<file path="src/rtl/i2c_arbiter.sv">
// Round-robin arbiter sharing one i2c_basic controller between NUM_REQ requesters.
// Define I2C_ARB_TIMEOUT_EN to enable the transaction watchdog (err / i2c_reset).
module i2c_arbiter #(
    parameter int NUM_REQ        = 4,
    parameter int TIMEOUT_CYCLES = 2**20
) (
    input  logic                    clk,
    input  logic                    reset_n,
    input  logic [NUM_REQ-1:0]      req,
    input  logic [7*NUM_REQ-1:0]    req_addr,
    input  logic [2*NUM_REQ-1:0]    req_num_wr,
    input  logic [24*NUM_REQ-1:0]   req_wr_data,
    input  logic [2*NUM_REQ-1:0]    req_num_rd,
    output logic [NUM_REQ-1:0]      grant,
    output logic [NUM_REQ-1:0]      ack,
    output logic [15:0]             rd_data,
    output logic                    err,
    output logic [6:0]              i2c_addr,
    output logic [1:0]              i2c_num_wr_bytes,
    output logic [7:0]              i2c_wr_data0,
    output logic [7:0]              i2c_wr_data1,
    output logic [7:0]              i2c_wr_data2,
    output logic [1:0]              i2c_num_rd_bytes,
    output logic                    i2c_start,
    input  logic                    i2c_done,
    input  logic [7:0]              i2c_rd_data0,
    input  logic [7:0]              i2c_rd_data1,
    output logic                    i2c_reset
);
    localparam int IW = $clog2(NUM_REQ);

    typedef enum logic [2:0] {
        S_IDLE, S_ISSUE, S_WAIT_BUSY, S_WAIT_DONE, S_ACK, S_GAP
    } state_e;

    state_e               state_q;
    logic [IW-1:0]        ptr_q, ptr_d, win_idx;
    logic                 found;
    int                   idx, sel;
    logic [6:0]           w_addr;
    logic [1:0]           w_nwr, w_nrd, w_nrd_eff;
    logic [23:0]          w_wd;
    logic                 w_null;

    logic [NUM_REQ-1:0]   grant_q, ack_q;
    logic [15:0]          rd_data_q;
    logic [6:0]           addr_q;
    logic [1:0]           nwr_q, nrd_q;
    logic [7:0]           wd0_q, wd1_q, wd2_q;
    logic                 start_q, i2c_reset_q;

`ifdef I2C_ARB_TIMEOUT_EN
    localparam int CW = $clog2(TIMEOUT_CYCLES) + 1;
    logic [CW-1:0] cnt_q;
    logic          err_q;
    logic          to_hit;
    assign to_hit = (cnt_q == CW'(TIMEOUT_CYCLES - 1));
    assign err    = err_q;
`else
    assign err    = 1'b0;
`endif

    // First set request at or after the pointer, wrapping around
    always_comb begin
        found   = 1'b0;
        win_idx = '0;
        idx     = 0;
        for (int k = 0; k < NUM_REQ; k++) begin
            idx = (int'(ptr_q) + k) % NUM_REQ;
            if (!found && req[IW'(idx)]) begin
                found   = 1'b1;
                win_idx = IW'(idx);
            end
        end
    end

    always_comb begin
        sel       = int'(win_idx);
        w_addr    = req_addr[7*sel +: 7];
        w_nwr     = req_num_wr[2*sel +: 2];
        w_nrd     = req_num_rd[2*sel +: 2];
        w_wd      = req_wr_data[24*sel +: 24];
        w_nrd_eff = (w_nwr != 2'd0) ? 2'd0 :
                    (w_nrd == 2'd3) ? 2'd2 : w_nrd;
        w_null    = (w_nwr == 2'd0) && (w_nrd == 2'd0);
        ptr_d     = (win_idx == IW'(NUM_REQ - 1)) ? '0 : win_idx + 1'b1;
    end

    always_ff @(posedge clk) begin
        if (!reset_n) begin
            state_q     <= S_IDLE;
            ptr_q       <= '0;
            grant_q     <= '0;
            ack_q       <= '0;
            rd_data_q   <= '0;
            addr_q      <= '0;
            nwr_q       <= '0;
            nrd_q       <= '0;
            wd0_q       <= '0;
            wd1_q       <= '0;
            wd2_q       <= '0;
            start_q     <= 1'b0;
            i2c_reset_q <= 1'b1;
`ifdef I2C_ARB_TIMEOUT_EN
            cnt_q       <= '0;
            err_q       <= 1'b0;
`endif
        end else begin
            start_q     <= 1'b0;
            ack_q       <= '0;
            i2c_reset_q <= 1'b0;
            unique case (state_q)
                S_IDLE: begin
                    if (|req) begin
                        grant_q <= NUM_REQ'(1) << win_idx;
                        addr_q  <= w_addr;
                        nwr_q   <= w_nwr;
                        nrd_q   <= w_nrd_eff;
                        wd0_q   <= w_wd[7:0];
                        wd1_q   <= w_wd[15:8];
                        wd2_q   <= w_wd[23:16];
                        ptr_q   <= ptr_d;
`ifdef I2C_ARB_TIMEOUT_EN
                        err_q   <= 1'b0;
`endif
                        if (w_null) begin
                            rd_data_q <= '0;
                            state_q   <= S_ACK;
                        end else begin
                            state_q   <= S_ISSUE;
                        end
                    end
                end
                S_ISSUE: begin
                    start_q <= 1'b1;
                    state_q <= S_WAIT_BUSY;
`ifdef I2C_ARB_TIMEOUT_EN
                    cnt_q   <= '0;
`endif
                end
                S_WAIT_BUSY: begin
                    if (!i2c_done) begin
                        state_q <= S_WAIT_DONE;
`ifdef I2C_ARB_TIMEOUT_EN
                        cnt_q   <= '0;
                    end else if (to_hit) begin
                        i2c_reset_q <= 1'b1;
                        rd_data_q   <= '0;
                        err_q       <= 1'b1;
                        state_q     <= S_ACK;
                    end else begin
                        cnt_q <= cnt_q + 1'b1;
`endif
                    end
                end
                S_WAIT_DONE: begin
                    if (i2c_done) begin
                        rd_data_q <= {i2c_rd_data0, i2c_rd_data1};
                        state_q   <= S_ACK;
`ifdef I2C_ARB_TIMEOUT_EN
                    end else if (to_hit) begin
                        i2c_reset_q <= 1'b1;
                        rd_data_q   <= '0;
                        err_q       <= 1'b1;
                        state_q     <= S_ACK;
                    end else begin
                        cnt_q <= cnt_q + 1'b1;
`endif
                    end
                end
                S_ACK: begin
                    ack_q   <= grant_q;
`ifdef I2C_ARB_TIMEOUT_EN
                    // Second cycle of the controller reset after a timeout
                    i2c_reset_q <= err_q;
`endif
                    state_q <= S_GAP;
                end
                S_GAP: begin
                    grant_q <= '0;
                    state_q <= S_IDLE;
                end
                default: state_q <= S_IDLE;
            endcase
        end
    end

    assign grant            = grant_q;
    assign ack              = ack_q;
    assign rd_data          = rd_data_q;
    assign i2c_addr         = addr_q;
    assign i2c_num_wr_bytes = nwr_q;
    assign i2c_num_rd_bytes = nrd_q;
    assign i2c_wr_data0     = wd0_q;
    assign i2c_wr_data1     = wd1_q;
    assign i2c_wr_data2     = wd2_q;
    assign i2c_start        = start_q;
    assign i2c_reset        = i2c_reset_q;
endmodule

</file>
<file path="config.mk">
export PLATFORM = asap7
export DESIGN_NAME = i2c_arbiter
export DESIGN_NICKNAME = d
export VERILOG_FILES = /design/src/rtl/i2c_arbiter.sv
export SDC_FILE = /design/constraint.sdc
export NUM_CORES = 1
export LEC_CHECK = 0
export CAP_MARGIN = 20
export CORE_UTILIZATION = 60
export CORNER = TC
export DETAILED_ROUTE_END_ITERATION = 16
export DONT_BUFFER_PORTS = 1
export HOLD_SLACK_MARGIN = 15.0
export PLACE_DENSITY = 0.76
export SKIP_CTS_REPAIR_TIMING = 1
export SYNTH_ARGS = -nofsm -noshare
export SYNTH_HDL_FRONTEND = slang
export SYNTH_SLANG_ARGS = --single-unit
</file>
<file path="constraint.sdc">
# times in ps, capacitances in fF
create_clock -name clk -period 400 [get_ports clk]
set_input_delay 80 -clock clk [delete_from_list [all_inputs] [get_ports clk]]
set_output_delay 80 -clock clk [all_outputs]
set_load 10 [all_outputs]
</file>
<file path="asap7_excerpts/config.mk">
# Excerpt of asap7/config.mk
# The design's config.mk overrides what is set with ?=.
export DONT_USE_CELLS          = *x1p*_ASAP7* *xp*_ASAP7*
export DONT_USE_CELLS          += SDF* ICG*
export MIN_ROUTING_LAYER       ?= M2
export MIN_CLK_ROUTING_LAYER   ?= M4
export MAX_ROUTING_LAYER       ?= M7
</file>
<file path="asap7_excerpts/tech.lef">
# Excerpt of asap7/lef/asap7_tech_1x_201209.lef
LAYER M2
  TYPE ROUTING ;
  DIRECTION HORIZONTAL ;
  WIDTH 0.018 ;
  PITCH 0.045 0.036 ;
END M2
LAYER M3
  TYPE ROUTING ;
  DIRECTION VERTICAL ;
  PITCH 0.036 ;
  WIDTH 0.018 ;
END M3
LAYER M4
  TYPE ROUTING ;
  DIRECTION HORIZONTAL ;
  PITCH 0.048 ;
  WIDTH 0.024 ;
END M4
LAYER M5
  TYPE ROUTING ;
  DIRECTION VERTICAL ;
  PITCH 0.048 ;
  WIDTH 0.024 ;
END M5
LAYER M6
  TYPE ROUTING ;
  DIRECTION HORIZONTAL ;
  PITCH 0.064 ;
  WIDTH 0.032 ;
END M6
LAYER M7
  TYPE ROUTING ;
  DIRECTION VERTICAL ;
  PITCH 0.064 ;
  WIDTH 0.032 ;
  TYPE ROUTING ;
  DIRECTION VERTICAL ;
END M7
# Excerpt of asap7/lef/asap7sc7p5t_28_R_1x_220121a.lef
SITE asap7sc7p5t
  CLASS CORE ;
  SIZE 0.054 BY 0.270 ;
END asap7sc7p5t
</file>
<file path="asap7_excerpts/setRC.tcl">
# Excerpt of asap7/setRC.tcl
# kohm/um and fF/um, for estimates until the routed wires are extracted.
set_layer_rc -layer M2 -resistance 4.62311E-02 -capacitance 1.84542E-01
set_layer_rc -layer M3 -resistance 3.63251E-02 -capacitance 1.53955E-01
set_layer_rc -layer M4 -resistance 2.03083E-02 -capacitance 1.89434E-01
set_layer_rc -layer M5 -resistance 1.93005E-02 -capacitance 1.71593E-01
set_layer_rc -layer M6 -resistance 1.18619E-02 -capacitance 1.76146E-01
set_layer_rc -layer M7 -resistance 1.25311E-02 -capacitance 1.47030E-01
set_wire_rc -signal -resistance 3.23151E-02 -capacitance 1.73323E-01
set_wire_rc -clock -resistance 5.13971E-02 -capacitance 1.44549E-01
</file>
<file path="asap7_excerpts/cells.lib">
/* Excerpt of the cell library that the flow read, with its values unchanged. It holds, for a
   selection of cell families, the type with the most total area after synthesis of run 1. It also
   covers part of the worst setup path after synthesis of run 1. Some of that path's arcs have their
   delay table, with only the index points near the path's slews and loads. Of an arc's conditions,
   only those that set its delay on the path are kept. All files have the units and conditions of
   the first. Other cells, attributes and tables are omitted. */
/* asap7/lib/NLDM/asap7sc7p5t_AO_RVT_TT_nldm_211120.lib.gz */
library (asap7sc7p5t_AO_RVT_TT_nldm_211120) {
  delay_model : table_lookup;
  capacitive_load_unit (1,ff);
  leakage_power_unit : "1pW";
  time_unit : "1ps";
  voltage_unit : "1V";
  nom_temperature : 25;
  nom_voltage : 0.7;
  operating_conditions (PVT_0P7V_25C) {
    process : 1;
    temperature : 25;
    voltage : 0.7;
  }
  lu_table_template (delay_template_7x7_x1) {
    variable_1 : input_net_transition;
    variable_2 : total_output_net_capacitance;
  }
  cell (AO221x1_ASAP7_75t_R) {
    area : 0.1458;
    pin (Y) {
      direction : output;
      function : "(A1 * A2) + (B1 * B2) + (C)";
      max_capacitance : 46.08;
      timing () {
        related_pin : "B1";
        timing_sense : positive_unate;
        timing_type : combinational;
        when : "(A1 * !A2 * B2 * !C)";
        cell_fall (delay_template_7x7_x1) {
          index_1 ("20, 40, 80");
          index_2 ("0.72, 1.44");
          values ( \
            "30.8034, 34.3809", \
            "36.5942, 40.2273", \
            "44.5394, 48.2305" \
          );
        }
      }
    }
    pin (A1) {
      direction : input;
      capacitance : 0.47191;
    }
    pin (A2) {
      direction : input;
      capacitance : 0.437606;
    }
    pin (B1) {
      direction : input;
      capacitance : 0.517836;
    }
    pin (B2) {
      direction : input;
      capacitance : 0.484954;
    }
    pin (C) {
      direction : input;
      capacitance : 0.481658;
    }
  }
  cell (AO222x2_ASAP7_75t_R) {
    area : 0.17496;
    leakage_power () {
      value : 205.099;
    }
    pin (Y) {
      direction : output;
      function : "(A1 * A2) + (B1 * B2) + (C1 * C2)";
      max_capacitance : 92.16;
    }
    pin (A1) {
      direction : input;
      capacitance : 0.547959;
    }
    pin (A2) {
      direction : input;
      capacitance : 0.514666;
    }
    pin (B1) {
      direction : input;
      capacitance : 0.544398;
    }
    pin (B2) {
      direction : input;
      capacitance : 0.499046;
    }
    pin (C1) {
      direction : input;
      capacitance : 0.589144;
    }
    pin (C2) {
      direction : input;
      capacitance : 0.545787;
    }
  }
}
/* asap7/lib/NLDM/asap7sc7p5t_INVBUF_RVT_TT_nldm_220122.lib.gz */
library (asap7sc7p5t_INVBUF_RVT_TT_nldm_211120) {
  lu_table_template (delay_template_7x7_x1) {
    variable_1 : input_net_transition;
    variable_2 : total_output_net_capacitance;
  }
  cell (BUFx6f_ASAP7_75t_R) {
    area : 0.1458;
    pin (Y) {
      direction : output;
      function : "A";
      max_capacitance : 184.32;
      timing () {
        related_pin : "A";
        timing_sense : positive_unate;
        timing_type : combinational;
        cell_fall (delay_template_7x7_x1) {
          index_1 ("10, 20, 40");
          index_2 ("2.88, 5.76, 11.52");
          values ( \
            "17.6858, 19.9362, 23.7036", \
            "21.2604, 23.4789, 27.2467", \
            "27.2737, 29.6023, 33.501" \
          );
        }
      }
    }
    pin (A) {
      direction : input;
      capacitance : 1.20287;
    }
  }
  cell (INVx1_ASAP7_75t_R) {
    area : 0.04374;
    leakage_power () {
      value : 51.1588;
    }
    pin (Y) {
      direction : output;
      function : "!A";
      max_capacitance : 46.08;
      timing () {
        related_pin : "A";
        timing_sense : negative_unate;
        timing_type : combinational;
        cell_fall (delay_template_7x7_x1) {
          index_1 ("5, 10");
          index_2 ("2.88, 5.76");
          values ( \
            "13.0781, 22.4237", \
            "14.8368, 24.1492" \
          );
        }
      }
    }
    pin (A) {
      direction : input;
      capacitance : 0.619928;
    }
  }
}
/* asap7/lib/NLDM/asap7sc7p5t_OA_RVT_TT_nldm_211120.lib.gz */
library (asap7sc7p5t_OA_RVT_TT_nldm_211120) {
  lu_table_template (delay_template_7x7_x1) {
    variable_1 : input_net_transition;
    variable_2 : total_output_net_capacitance;
  }
  cell (OA211x2_ASAP7_75t_R) {
    area : 0.11664;
    leakage_power () {
      value : 158.446;
    }
    pin (Y) {
      direction : output;
      function : "(A1 * B * C) + (A2 * B * C)";
      max_capacitance : 92.16;
    }
    pin (A1) {
      direction : input;
      capacitance : 0.488092;
    }
    pin (A2) {
      direction : input;
      capacitance : 0.516908;
    }
    pin (B) {
      direction : input;
      capacitance : 0.393812;
    }
    pin (C) {
      direction : input;
      capacitance : 0.404454;
    }
  }
  cell (OA31x2_ASAP7_75t_R) {
    area : 0.2187;
    pin (Y) {
      direction : output;
      function : "(A1 * B1) + (A2 * B1) + (A3 * B1)";
      max_capacitance : 92.16;
      timing () {
        related_pin : "A2";
        timing_sense : positive_unate;
        timing_type : combinational;
        cell_fall (delay_template_7x7_x1) {
          index_1 ("10, 20, 40");
          index_2 ("1.44, 2.88, 5.76");
          values ( \
            "25.143, 28.68, 34.4989", \
            "27.5846, 31.1155, 36.9496", \
            "31.8682, 35.4348, 41.3343" \
          );
        }
      }
    }
    pin (A1) {
      direction : input;
      capacitance : 0.881756;
    }
    pin (A2) {
      direction : input;
      capacitance : 0.886317;
    }
    pin (A3) {
      direction : input;
      capacitance : 1.06364;
    }
    pin (B1) {
      direction : input;
      capacitance : 0.5018;
    }
  }
}
/* asap7/lib/NLDM/asap7sc7p5t_SEQ_RVT_TT_nldm_220123.lib */
library (asap7sc7p5t_SEQ_RVT_TT_nldm_220123) {
  cell (DFFHQNx1_ASAP7_75t_R) {
    area : 0.2916;
    leakage_power () {
      value : 229.737;
    }
    pin (QN) {
      direction : output;
      function : "IQN";
      max_capacitance : 46.08;
    }
    pin (CLK) {
      direction : input;
      capacitance : 0.474736;
    }
    pin (D) {
      direction : input;
      capacitance : 0.558822;
    }
    ff (IQN,IQNN) {
      clocked_on : "CLK";
      next_state : "!D";
    }
  }
}
/* asap7/lib/NLDM/asap7sc7p5t_SIMPLE_RVT_TT_nldm_211120.lib.gz */
library (asap7sc7p5t_SIMPLE_RVT_TT_nldm_211120) {
  lu_table_template (delay_template_7x7_x1) {
    variable_1 : input_net_transition;
    variable_2 : total_output_net_capacitance;
  }
  cell (AND3x1_ASAP7_75t_R) {
    area : 0.08748;
    pin (Y) {
      direction : output;
      function : "(A * B * C)";
      max_capacitance : 46.08;
      timing () {
        related_pin : "B";
        timing_sense : positive_unate;
        timing_type : combinational;
        cell_fall (delay_template_7x7_x1) {
          index_1 ("10, 20");
          index_2 ("0.72, 1.44");
          values ( \
            "16.3601, 19.0343", \
            "19.7583, 22.4385" \
          );
        }
      }
    }
    pin (A) {
      direction : input;
      capacitance : 0.589755;
    }
    pin (B) {
      direction : input;
      capacitance : 0.553015;
    }
    pin (C) {
      direction : input;
      capacitance : 0.55229;
    }
  }
  cell (OR3x1_ASAP7_75t_R) {
    area : 0.08748;
    pin (Y) {
      direction : output;
      function : "(A) + (B) + (C)";
      max_capacitance : 46.08;
      timing () {
        related_pin : "C";
        timing_sense : positive_unate;
        timing_type : combinational;
        cell_fall (delay_template_7x7_x1) {
          index_1 ("5, 10, 20");
          index_2 ("1.44, 2.88, 5.76");
          values ( \
            "31.5357, 37.4773, 47.77", \
            "32.6708, 38.621, 48.8835", \
            "34.7543, 40.6799, 50.9759" \
          );
        }
      }
    }
    pin (A) {
      direction : input;
      capacitance : 0.591509;
    }
    pin (B) {
      direction : input;
      capacitance : 0.553062;
    }
    pin (C) {
      direction : input;
      capacitance : 0.553348;
    }
  }
}
</file>
Use of the excerpt's cells after synthesis of run 1
- instances and area (library cell ; count ; area (µm²)):
    DFFHQNx1 ; 66 ; 19.246
    OA211x2 ; 55 ; 6.415
    AO222x2 ; 22 ; 3.849
    INVx1 ; 74 ; 3.237
    OR3x1 ; 21 ; 1.837
    OA31x2 ; 7 ; 1.531
    AND3x1 ; 13 ; 1.137
    BUFx6f ; 3 ; 0.437
    AO221x1 ; 2 ; 0.292
    other types (17) ; 212 ; 19.552
    all cells ; 475 ; 57.533

Slew, load and delay along the worst setup path after synthesis of run 1
Ideal clock, no wire load.
- path type: input to register
- arrival at the input port: 80.0 ps
- arcs (library cell ; arc ; transitions ; slew at the input (ps) ; load (fF) ; cell delay (ps) ; arrival at the output (ps)):
    INVx1 ; A to Y ; rise to fall ; 0.0 ; 3.52 ; 13.4 ; 93.4
    AO221x1 ; B1 to Y ; fall to fall ; 25.0 ; 1.20 ; 34.7 ; 128.1
    BUFx6f ; A to Y ; fall to fall ; 15.6 ; 6.93 ; 22.7 ; 150.8
    OR3x1 ; C to Y ; fall to fall ; 12.6 ; 1.74 ; 34.5 ; 185.2
    BUFx6f ; A to Y ; fall to fall ; 18.9 ; 4.99 ; 22.5 ; 207.7
    AND3x1 ; B to Y ; fall to fall ; 10.5 ; 0.59 ; 16.1 ; 223.8
    OR4x1 ; A to Y ; fall to fall ; 7.7 ; 2.55 ; 41.4 ; 265.1
    OA31x2 ; A2 to Y ; fall to fall ; 26.6 ; 4.62 ; 36.1 ; 301.2
    BUFx6f ; A to Y ; fall to fall ; 23.8 ; 5.71 ; 24.6 ; 325.8
    AO21x2 ; A2 to Y ; fall to fall ; 11.5 ; 0.56 ; 23.3 ; 349.1
- arrival: 349.1 ps
- required time: 393.7 ps
- setup slack: 44.6 ps

==> flow_summary.toml, run 1 <==
[clock_network]
cts_root_buf = "BUFx2"
cts_buffers = 9
htreeDepth = 3
clockBufferDepth = 2
tritoncts = "done"
clk_latency_ps = 64
clkSlewWorstSetupHoldPaths_ps = 39
cts.sinks = 66

[final_layout]
n_antenna_cell = 0
nNetsFinal = 620
mostFrequentLayoutCell = "INVx1"
nFillCells = 534
postLayoutCellArea_um2 = 58.9
layout_common_cells = "INVx1 (74), DFFHQNx1 (66), OA211x2 (55)"
final_layout_size_suffix_gt1_share_pct = 43.9
area_delta_synth_final_pct = 2.31
fin_cells = 532

[placed_design]
io_buffers = 0
placed_cells = 515
placed_cell_area_um2 = 57.5
dpl.hpwl_um = 1040
place_ws_ps = 28.9
gp_congestion = 0.557

[timing]
hold_viol = 0
period_minus_slack_ps = 371
setup_slack_ps = 28.8
tightest_slew_ps = 111
period_share_pct = 92.8
clock.fmax_mhz = 2690
setup_viol = 0
tns_ps = 0
slew_viol_final = 0
relSlewSlack_pct = 65.3
grt_setup_unrepaired = "false"
skew_ps = 6.34

[power]
peakVddDrop_uv = 5950
total_power_mw = 1.15
leakagePower_nw = 48.1
power_density_nw_per_um2 = 19500

[global_route]
first_global_vias = 4170
grt_max_degree = 58
grt_pass1_wl_um = 2020
grt-ovfl-total = 0
grt_use_total_pct = 11.3

[routing]
avgViaCountPerCell = 8.29
routedWlPerCell_um = 2.54
vias = 4409
remaining_drc_errors = 0
postRouteAntennaNets = 0
wl_m3_um = 554
wl_m2_um = 434
wl_m4_um = 234
drt_pass1_iterations = 4
wirelength_um = 1350
first_iter_violations = 130

[setup_path]
critical-path-slowest-cell = "DFFHQNx1"
ff2ff_setup_slack_ps = 29
rr_worst_depth = 8
crit_arrival_ps = 432
critPathBufInv = 2
r2r-end = "i2c_wr_data2[4]"
crit_start = "ptr_q[1]"
crit_chain = "INVx1, AO21x1, AO221x1, BUFx3, AND2x2, AO22x1, OR3x1, OA211x2"
cp_max_fo = 15
worstReg2RegStart = "ptr_q[1]"
worstSetupEndpointType = "flop"
required_ps = 461
worst_setup_path_start_kind = "flop"
slowest_delay_ps = 78
path_class = "flop to flop"
cp_top_family = "compound AO/OA/AOI/OAI gates"
crit_cells = 8
endpoint = "i2c_wr_data2[4]"

[yosys]
synth-main-ff-cell = "DFFHQNx1"
synth.area.top_cells = "DFFHQNx1 (33%), OA211x2 (11%), AO222x2 (6.7%), INVx1 (5.6%), OR2x2 (5.2%)"
synthDominantCellAreaShare_pct = 33.5
yosys_warnings = 1
ys_seq_elements = 66
synthCells = 475
syn-num-nets = 638
synth-async-reset-ratio_pct = 0
synth_largest_area_cell = "DFFHQNx1"
syn_area_um2 = 57.5
synth.avg_cell_area_um2 = 0.121
ys_types = 26
yosysSeqAreaShare_pct = 33.5

[floorplan]
die_area_um2 = 139
initial_utilization_pct = 62.6
coreArea_um2 = 91.9
fp.dieH_um = 11.8
die_w_um = 11.8
ioPinCount = 225
rows = 35

[status]
status = "completed"

[min_path]
min_path_type = "primary input to flop"
min_from = "reset_n"

[run]
drv_cap = 0
-- sequential cells by signal, summed over array words and instances (netlist names) --
signal,cells
i2c_addr,7
i2c_num_rd_bytes,2
state_q,3
grant,4
i2c_reset,1
i2c_start,1
i2c_wr_data0,8
i2c_wr_data2,8
i2c_wr_data1,8
ptr_q,2
rd_data,16
i2c_num_wr_bytes,2
ack,4
-- worst min path at each step --
stage                     cells past startpoint  slack [ps]                  end
after floorplan                               2          68  i2c_num_rd_bytes[0]
after global placement                        2          70  i2c_num_rd_bytes[1]
after detailed placement                      2          70  i2c_num_rd_bytes[0]
after CTS                                     1          12            i2c_start
after global routing                          2          19             ptr_q[0]
final                                         2          23             ptr_q[0]
-- through the flow --
stage	utilization, %	hold WS [ps]
6_report	64.1	23.5
5_1_grt	64.1	18.8
4_1_cts	64.0	11.9
3_5_place_dp	62.6	70.5
3_3_place_gp	62.6	69.6
2_1_floorplan	-	67.6
-- Yosys cell counts, drive strengths merged (2+ instances only) --
cell type  number
DFFHQN         66
AO32           16
OA21           15
AO221           2
OR3            21
AO21           41
OR2            34
NOR2            5
AO22            9
AND3           13
AOI21           3
OA31            7
AO222          22
AND4            2
NAND2           8
BUF            40
OA211          55
AND2           33
INV            74
OR4             6
-- worst register-to-register path: cells and delay by family (launching register included) --
family | cells | stage delay, ps
AO/OA/AOI/OAI | 4 | 152
buffers and inverters | 2 | 72
flip-flops | 1 | 78
AND/OR/NAND/NOR | 2 | 66
-- power breakdown --
part	switching (mW)	internal [mW]	leakage [nW]
Combinational	0.422	0.297	31.9
Sequential	0.0251	0.292	14.8
Clock	0.0807	0.0324	1.41
-- metal layers --
layer,global-route usage [%],up-vias,share of wire [%]
M2,23.2,2213,32
M7,0,-,0
M3,20.6,386,41
M4,7.12,135,17
M5,5.26,0,9.4
M1,-,1675,-
M6,0,0,0
-- area by class of cell --
class                   instances  area, um2  area share [%]
clock buffers                   9      0.656            1.11
repair buffers                 11       1.12            1.91
multi-input cells             294       31.9            54.1
flip-flops and latches         66       19.2            32.7
inverters                      74       3.24            5.50
well taps                      70       2.04            3.47
clock inverters                 7      0.656            1.11
tie cells                       1     0.0437          0.0743
-- cell families after synthesis --
family	Yosys count	share of synthesized area, %
AO/OA/AOI/OAI	171	36.4
AND/OR/NAND/NOR	123	19.0
flip-flops	66	33.5
other	1	0.0760
buffers and inverters	114	11.1
Note: power is estimated with default switching activity, not from simulation.
==> inputs of run 2 (changes only) <==
Settings changed: CORE_UTILIZATION 60 to 40, PLACE_DENSITY 0.76 to 0.55.
==> flow_summary.toml, run 2 (synthesis gave the netlist of run 1 again) <==
[timing]
period_minus_slack_ps = 376
period_share_pct = 93.9
hold_ws_ps = 23.5
relSlewSlack_pct = 65.7
grt_setup_unrepaired = "false"
hold_viol = 0
tns_ps = 0
skew_ps = 3.77
slew_viol_final = 0
clock.fmax_mhz = 2660
tightest_slew_ps = 110
setup_viol = 0

[setup_path]
ff2ff_setup_slack_ps = 24
worst_setup_path_start_kind = "flop"
crit_arrival_ps = 434
required_ps = 458
cp_max_fo = 16
worstSetupEndpointType = "flop"
path_class = "flop to flop"

[power]
leakagePower_nw = 48.5
switchingPower_mw = 0.520
power.internal_mw = 0.651
power_density_nw_per_um2 = 19700
power.share.combinational_pct = 61.1
p_sw_share_pct = 44.4
sequentialPowerShare_pct = 27.1
peakVddDrop_uv = 3930
p_clk_share_pct = 11.8

[floorplan]
fp.dieH_um = 14.0
ioPinCount = 225
initial_utilization_pct = 40.6
rows = 44
die_w_um = 14.0
die_area_um2 = 196
coreArea_um2 = 142

[placed_design]
placed_cells = 533
io_buffers = 0
gp_congestion = 0.604
dpl.hpwl_um = 1090
placed_cell_area_um2 = 57.9

[final_layout]
area_delta_synth_final_pct = 3.52
postLayoutCellArea_um2 = 59.6
fin_cells = 549
final_layout_size_suffix_gt1_share_pct = 43.8
nNetsFinal = 619
n_antenna_cell = 0
nFillCells = 711
mostFrequentLayoutCell = "INVx1"
layout_common_cells = "INVx1 (74), DFFHQNx1 (66), OA211x2 (55)"
largest_register_ffs = 16

[clock_network]
clk_latency_ps = 63
clkSlewWorstSetupHoldPaths_ps = 22
clockBufferDepth = 2
cts.sinks = 66
tritoncts = "done"
htreeDepth = 3
cts_buffers = 9
cts_root_buf = "BUFx4"

[min_path]
min_path_type = "primary input to flop"

[routing]
avgViaCountPerCell = 8.02
postRouteAntennaNets = 0
remaining_drc_errors = 0
routedWlPerCell_um = 2.65
first_iter_violations = 111
drt_pass1_iterations = 4
vias = 4402
wirelength_um = 1460

[global_route]
grt_use_total_pct = 8.73
first_global_vias = 4148
grt_pass1_wl_um = 2130
grt_max_degree = 58
grt-ovfl-total = 0

[status]
status = "completed"

[run]
drv_cap = 0
==> run 2: cell count changes in the layout (fill, tap and decap cells not counted) <==
cell    before  now
INVx3        3    2
BUFx2       10    1
INVx6        2    0
INVx5        2    1
BUFx6f       3    1
BUFx4f       0    2
BUFx3        7    9
BUFx4        0    9
BUFx10       0    1
==> run 2: worst max-delay path, cell delays in order (launching register included) <==
cell and delay, ps:
DFFHQNx1 72, AND2x2 32, OA21x2 25, AO221x1 62, OA21x2 35, OR4x1 53
OA31x2 50, AO21x2 35
==> run 2: area by class of cell <==
class                      count  area, um2  area share [%]
multi-input combinational    294       31.9            53.5
timing repair buffer          10      0.933            1.57
tap                           88       2.57            4.31
sequential                    66       19.2            32.3
clock inverter                 3      0.248           0.416
tie                            1     0.0437          0.0734
clock buffer                  13       1.43            2.40
inverter                      74       3.24            5.43
==> run 2: final timing paths <==
kind,depth (start not counted),startpoint,endpoint
worst max-delay path,7,ptr_q[1],rd_data[13]
worst min-delay path,1,reset_n,i2c_start
worst max register to register,7,ptr_q[1],rd_data[13]
worst min register to register,2,grant[3],grant[3]
==> run 2: power by group through the flow <==
stage                     logic [mW]  registers, mW  clock network (mW)
after global routing           0.746          0.321               0.148
after global placement         0.714          0.327                   0
after CTS                      0.719          0.318               0.142
final                          0.715          0.318               0.138
after detailed placement       0.716          0.327                   0
after floorplan                0.684          0.320                   0
==> run 2: layer usage <==
| metal | up-vias | track usage (%) | routed length [um] |
|---|---|---|---|
| M1 | 1673 | - | - |
| M2 | 2199 | 19.1 | 536 |
| M3 | 384 | 14.3 | 555 |
| M4 | 146 | 5.04 | 214 |
| M5 | 0 | 5.14 | 149 |
| M6 | 0 | 0 | 0 |
| M7 | - | 0 | 0 |
==> run 2: stage by stage <==
step / setup slack [ps] / util (%) / total power [mW]
detailed placement: 24.4 / 40.8 / 1.04
finish: 24.5 / 42.0 / 1.17
global placement: 29.2 / 40.8 / 1.04
CTS: 26.3 / 42.0 / 1.18
global route: 9.41 / 42.0 / 1.21
floorplan: 44.6 / - / 1.00
==> inputs of run 3 (changes only) <==
Settings changed: PLACE_DENSITY 0.55 to 0.57.
Clock period 400 ps to 330 ps, I/O delays scaled along.
==> flow_summary.toml, run 3 (synthesis gave the netlist of run 1 again) <==
[power]
power_density_nw_per_um2 = 24000
p_clk_share_pct = 12.2
sequentialPowerShare_pct = 25.2
switchingPower_mw = 0.650
p_sw_share_pct = 43.1
power.share.combinational_pct = 62.6
power.internal_mw = 0.857
peakVddDrop_uv = 5000
leakagePower_nw = 53.7

[timing]
hold_ws_ps = 21.3
grt_setup_unrepaired = "true"
slew_viol_final = 0
setup_slack_ps = -10.6
period_minus_slack_ps = 341
period_share_pct = 103
relSlewSlack_pct = 64.6
clock.fmax_mhz = 2940
tightest_slew_ps = 113
setup_viol = 23
skew_ps = 4.10
tns_ps = -147
hold_viol = 0

[final_layout]
nFillCells = 745
area_delta_synth_final_pct = 9.35
final_layout_size_suffix_gt1_share_pct = 47.1
n_antenna_cell = 0
fin_cells = 574
mostFrequentLayoutCell = "INVx1"
layout_common_cells = "INVx1 (74), DFFHQNx1 (66), OA211x2 (55)"
largest_register_ffs = 16
nNetsFinal = 644

[min_path]
whs_path_depth = 2
holdPathEnd = "rd_data[0]"
min_path_type = "primary input to flop"
min_from = "i2c_rd_data1[0]"

[clock_network]
tritoncts = "done"
clkSlewWorstSetupHoldPaths_ps = 23
cts.sinks = 66
clk_latency_ps = 63
cts_buffers = 9
clockBufferDepth = 2
htreeDepth = 3
cts_root_buf = "BUFx4"

[floorplan]
rows = 44
ioPinCount = 225
die_w_um = 14.0
die_area_um2 = 196
initial_utilization_pct = 40.6
fp.dieH_um = 14.0
coreArea_um2 = 142

[setup_path]
path_class = "flop to flop"
required_ps = 391
cp_max_fo = 6
ff2ff_setup_slack_ps = -11
worstReg2RegStart = "ptr_q[1]"
worst_setup_path_start_kind = "flop"
worstSetupEndpointType = "flop"
rr_worst_depth = 8
r2r-end = "state_q[0]"
crit_arrival_ps = 402

[routing]
wirelength_um = 1510
vias = 4547
remaining_drc_errors = 0
wl_m4_um = 253
first_iter_violations = 97
wl_m3_um = 600
routedWlPerCell_um = 2.62
drt_pass1_iterations = 5
avgViaCountPerCell = 7.92
postRouteAntennaNets = 0
wl_m2_um = 506

[global_route]
first_global_vias = 4275
grt-ovfl-total = 0
grt_use_total_pct = 8.83
grt_pass1_wl_um = 2180
grt_max_degree = 58

[placed_design]
io_buffers = 0
dpl.hpwl_um = 1130
placed_cells = 552
gp_congestion = 0.580

[status]
violations = "setup timing"
status = "finished with violations"

[run]
drv_cap = 0
==> run 3: cell count changes in the layout (fill, tap and decap cells not counted), sizes merged <==
cell	change
OA31	+1
BUF	+24
==> run 3: worst max-delay path by stage <==
stage | startpoint | endpoint | slack, ps | cells past startpoint
after floorplan | ptr_q[1] | rd_data[10] | -16 | 10
after global placement | ptr_q[1] | rd_data[12] | -7 | 8
after detailed placement | ptr_q[1] | rd_data[13] | -11 | 8
after CTS | ptr_q[1] | i2c_wr_data2[0] | -16 | 8
after global routing | ptr_q[1] | i2c_wr_data1[4] | -18 | 9
final | ptr_q[1] | state_q[0] | -11 | 8
==> run 3: cell type report <==
type                            count  area [um2]  share of cell area (%)
Timing Repair Buffer               34        3.78                    6.00
Clock buffer                       13        1.66                    2.64
Tap cell                           88        2.57                    4.08
Tie cell                            1      0.0437                  0.0695
Inverter                           74        3.24                    5.14
Sequential cell                    66        19.2                    30.6
Multi-Input combinational cell    295        32.2                    51.1
Clock inverter                      3       0.219                   0.348
==> run 3: critical path, cell delays in order (launching register included) <==
cell and delay [ps]:
DFFHQNx1 65, BUFx3 28, AO221x1 36, BUFx6f 24
OA31x2 23, OA21x2 25, OR4x2 58, OR4x1 40
OA211x2 38
==> run 3: power groups by stage <==
stage	Clock, mW	Combinational, mW	Sequential [mW]
global placement	0	0.918	0.391
floorplan	0	0.830	0.388
global route	0.196	0.983	0.383
CTS	0.187	0.926	0.380
detailed placement	0	0.922	0.391
finish	0.184	0.944	0.380
==> run 3: per-stage QoR <==
| step | power, mW | instance area [um2] | worst slack, ps | utilization, % |
|---|---|---|---|---|
| after floorplan | 1.22 | 57.6 | -16.1 | - |
| after global placement | 1.31 | 60.1 | -7.06 | 42.4 |
| after detailed placement | 1.31 | 60.1 | -10.6 | 42.4 |
| after CTS | 1.49 | 62.0 | -16.2 | 43.7 |
| after global routing | 1.56 | 62.9 | -18.1 | 44.4 |
| final | 1.51 | 62.9 | -10.6 | 44.4 |
==> run 3: routing by layer <==
| metal | vias up | part of all wire, % | global-route usage, % |
|---|---|---|---|
| M7 | - | 0 | 0 |
| M6 | 2 | 0 | 0 |
| M5 | 4 | 9.6 | 4.69 |
| M4 | 142 | 17 | 6.63 |
| M3 | 402 | 40 | 15.1 |
| M2 | 2271 | 34 | 17.5 |
| M1 | 1726 | - | - |
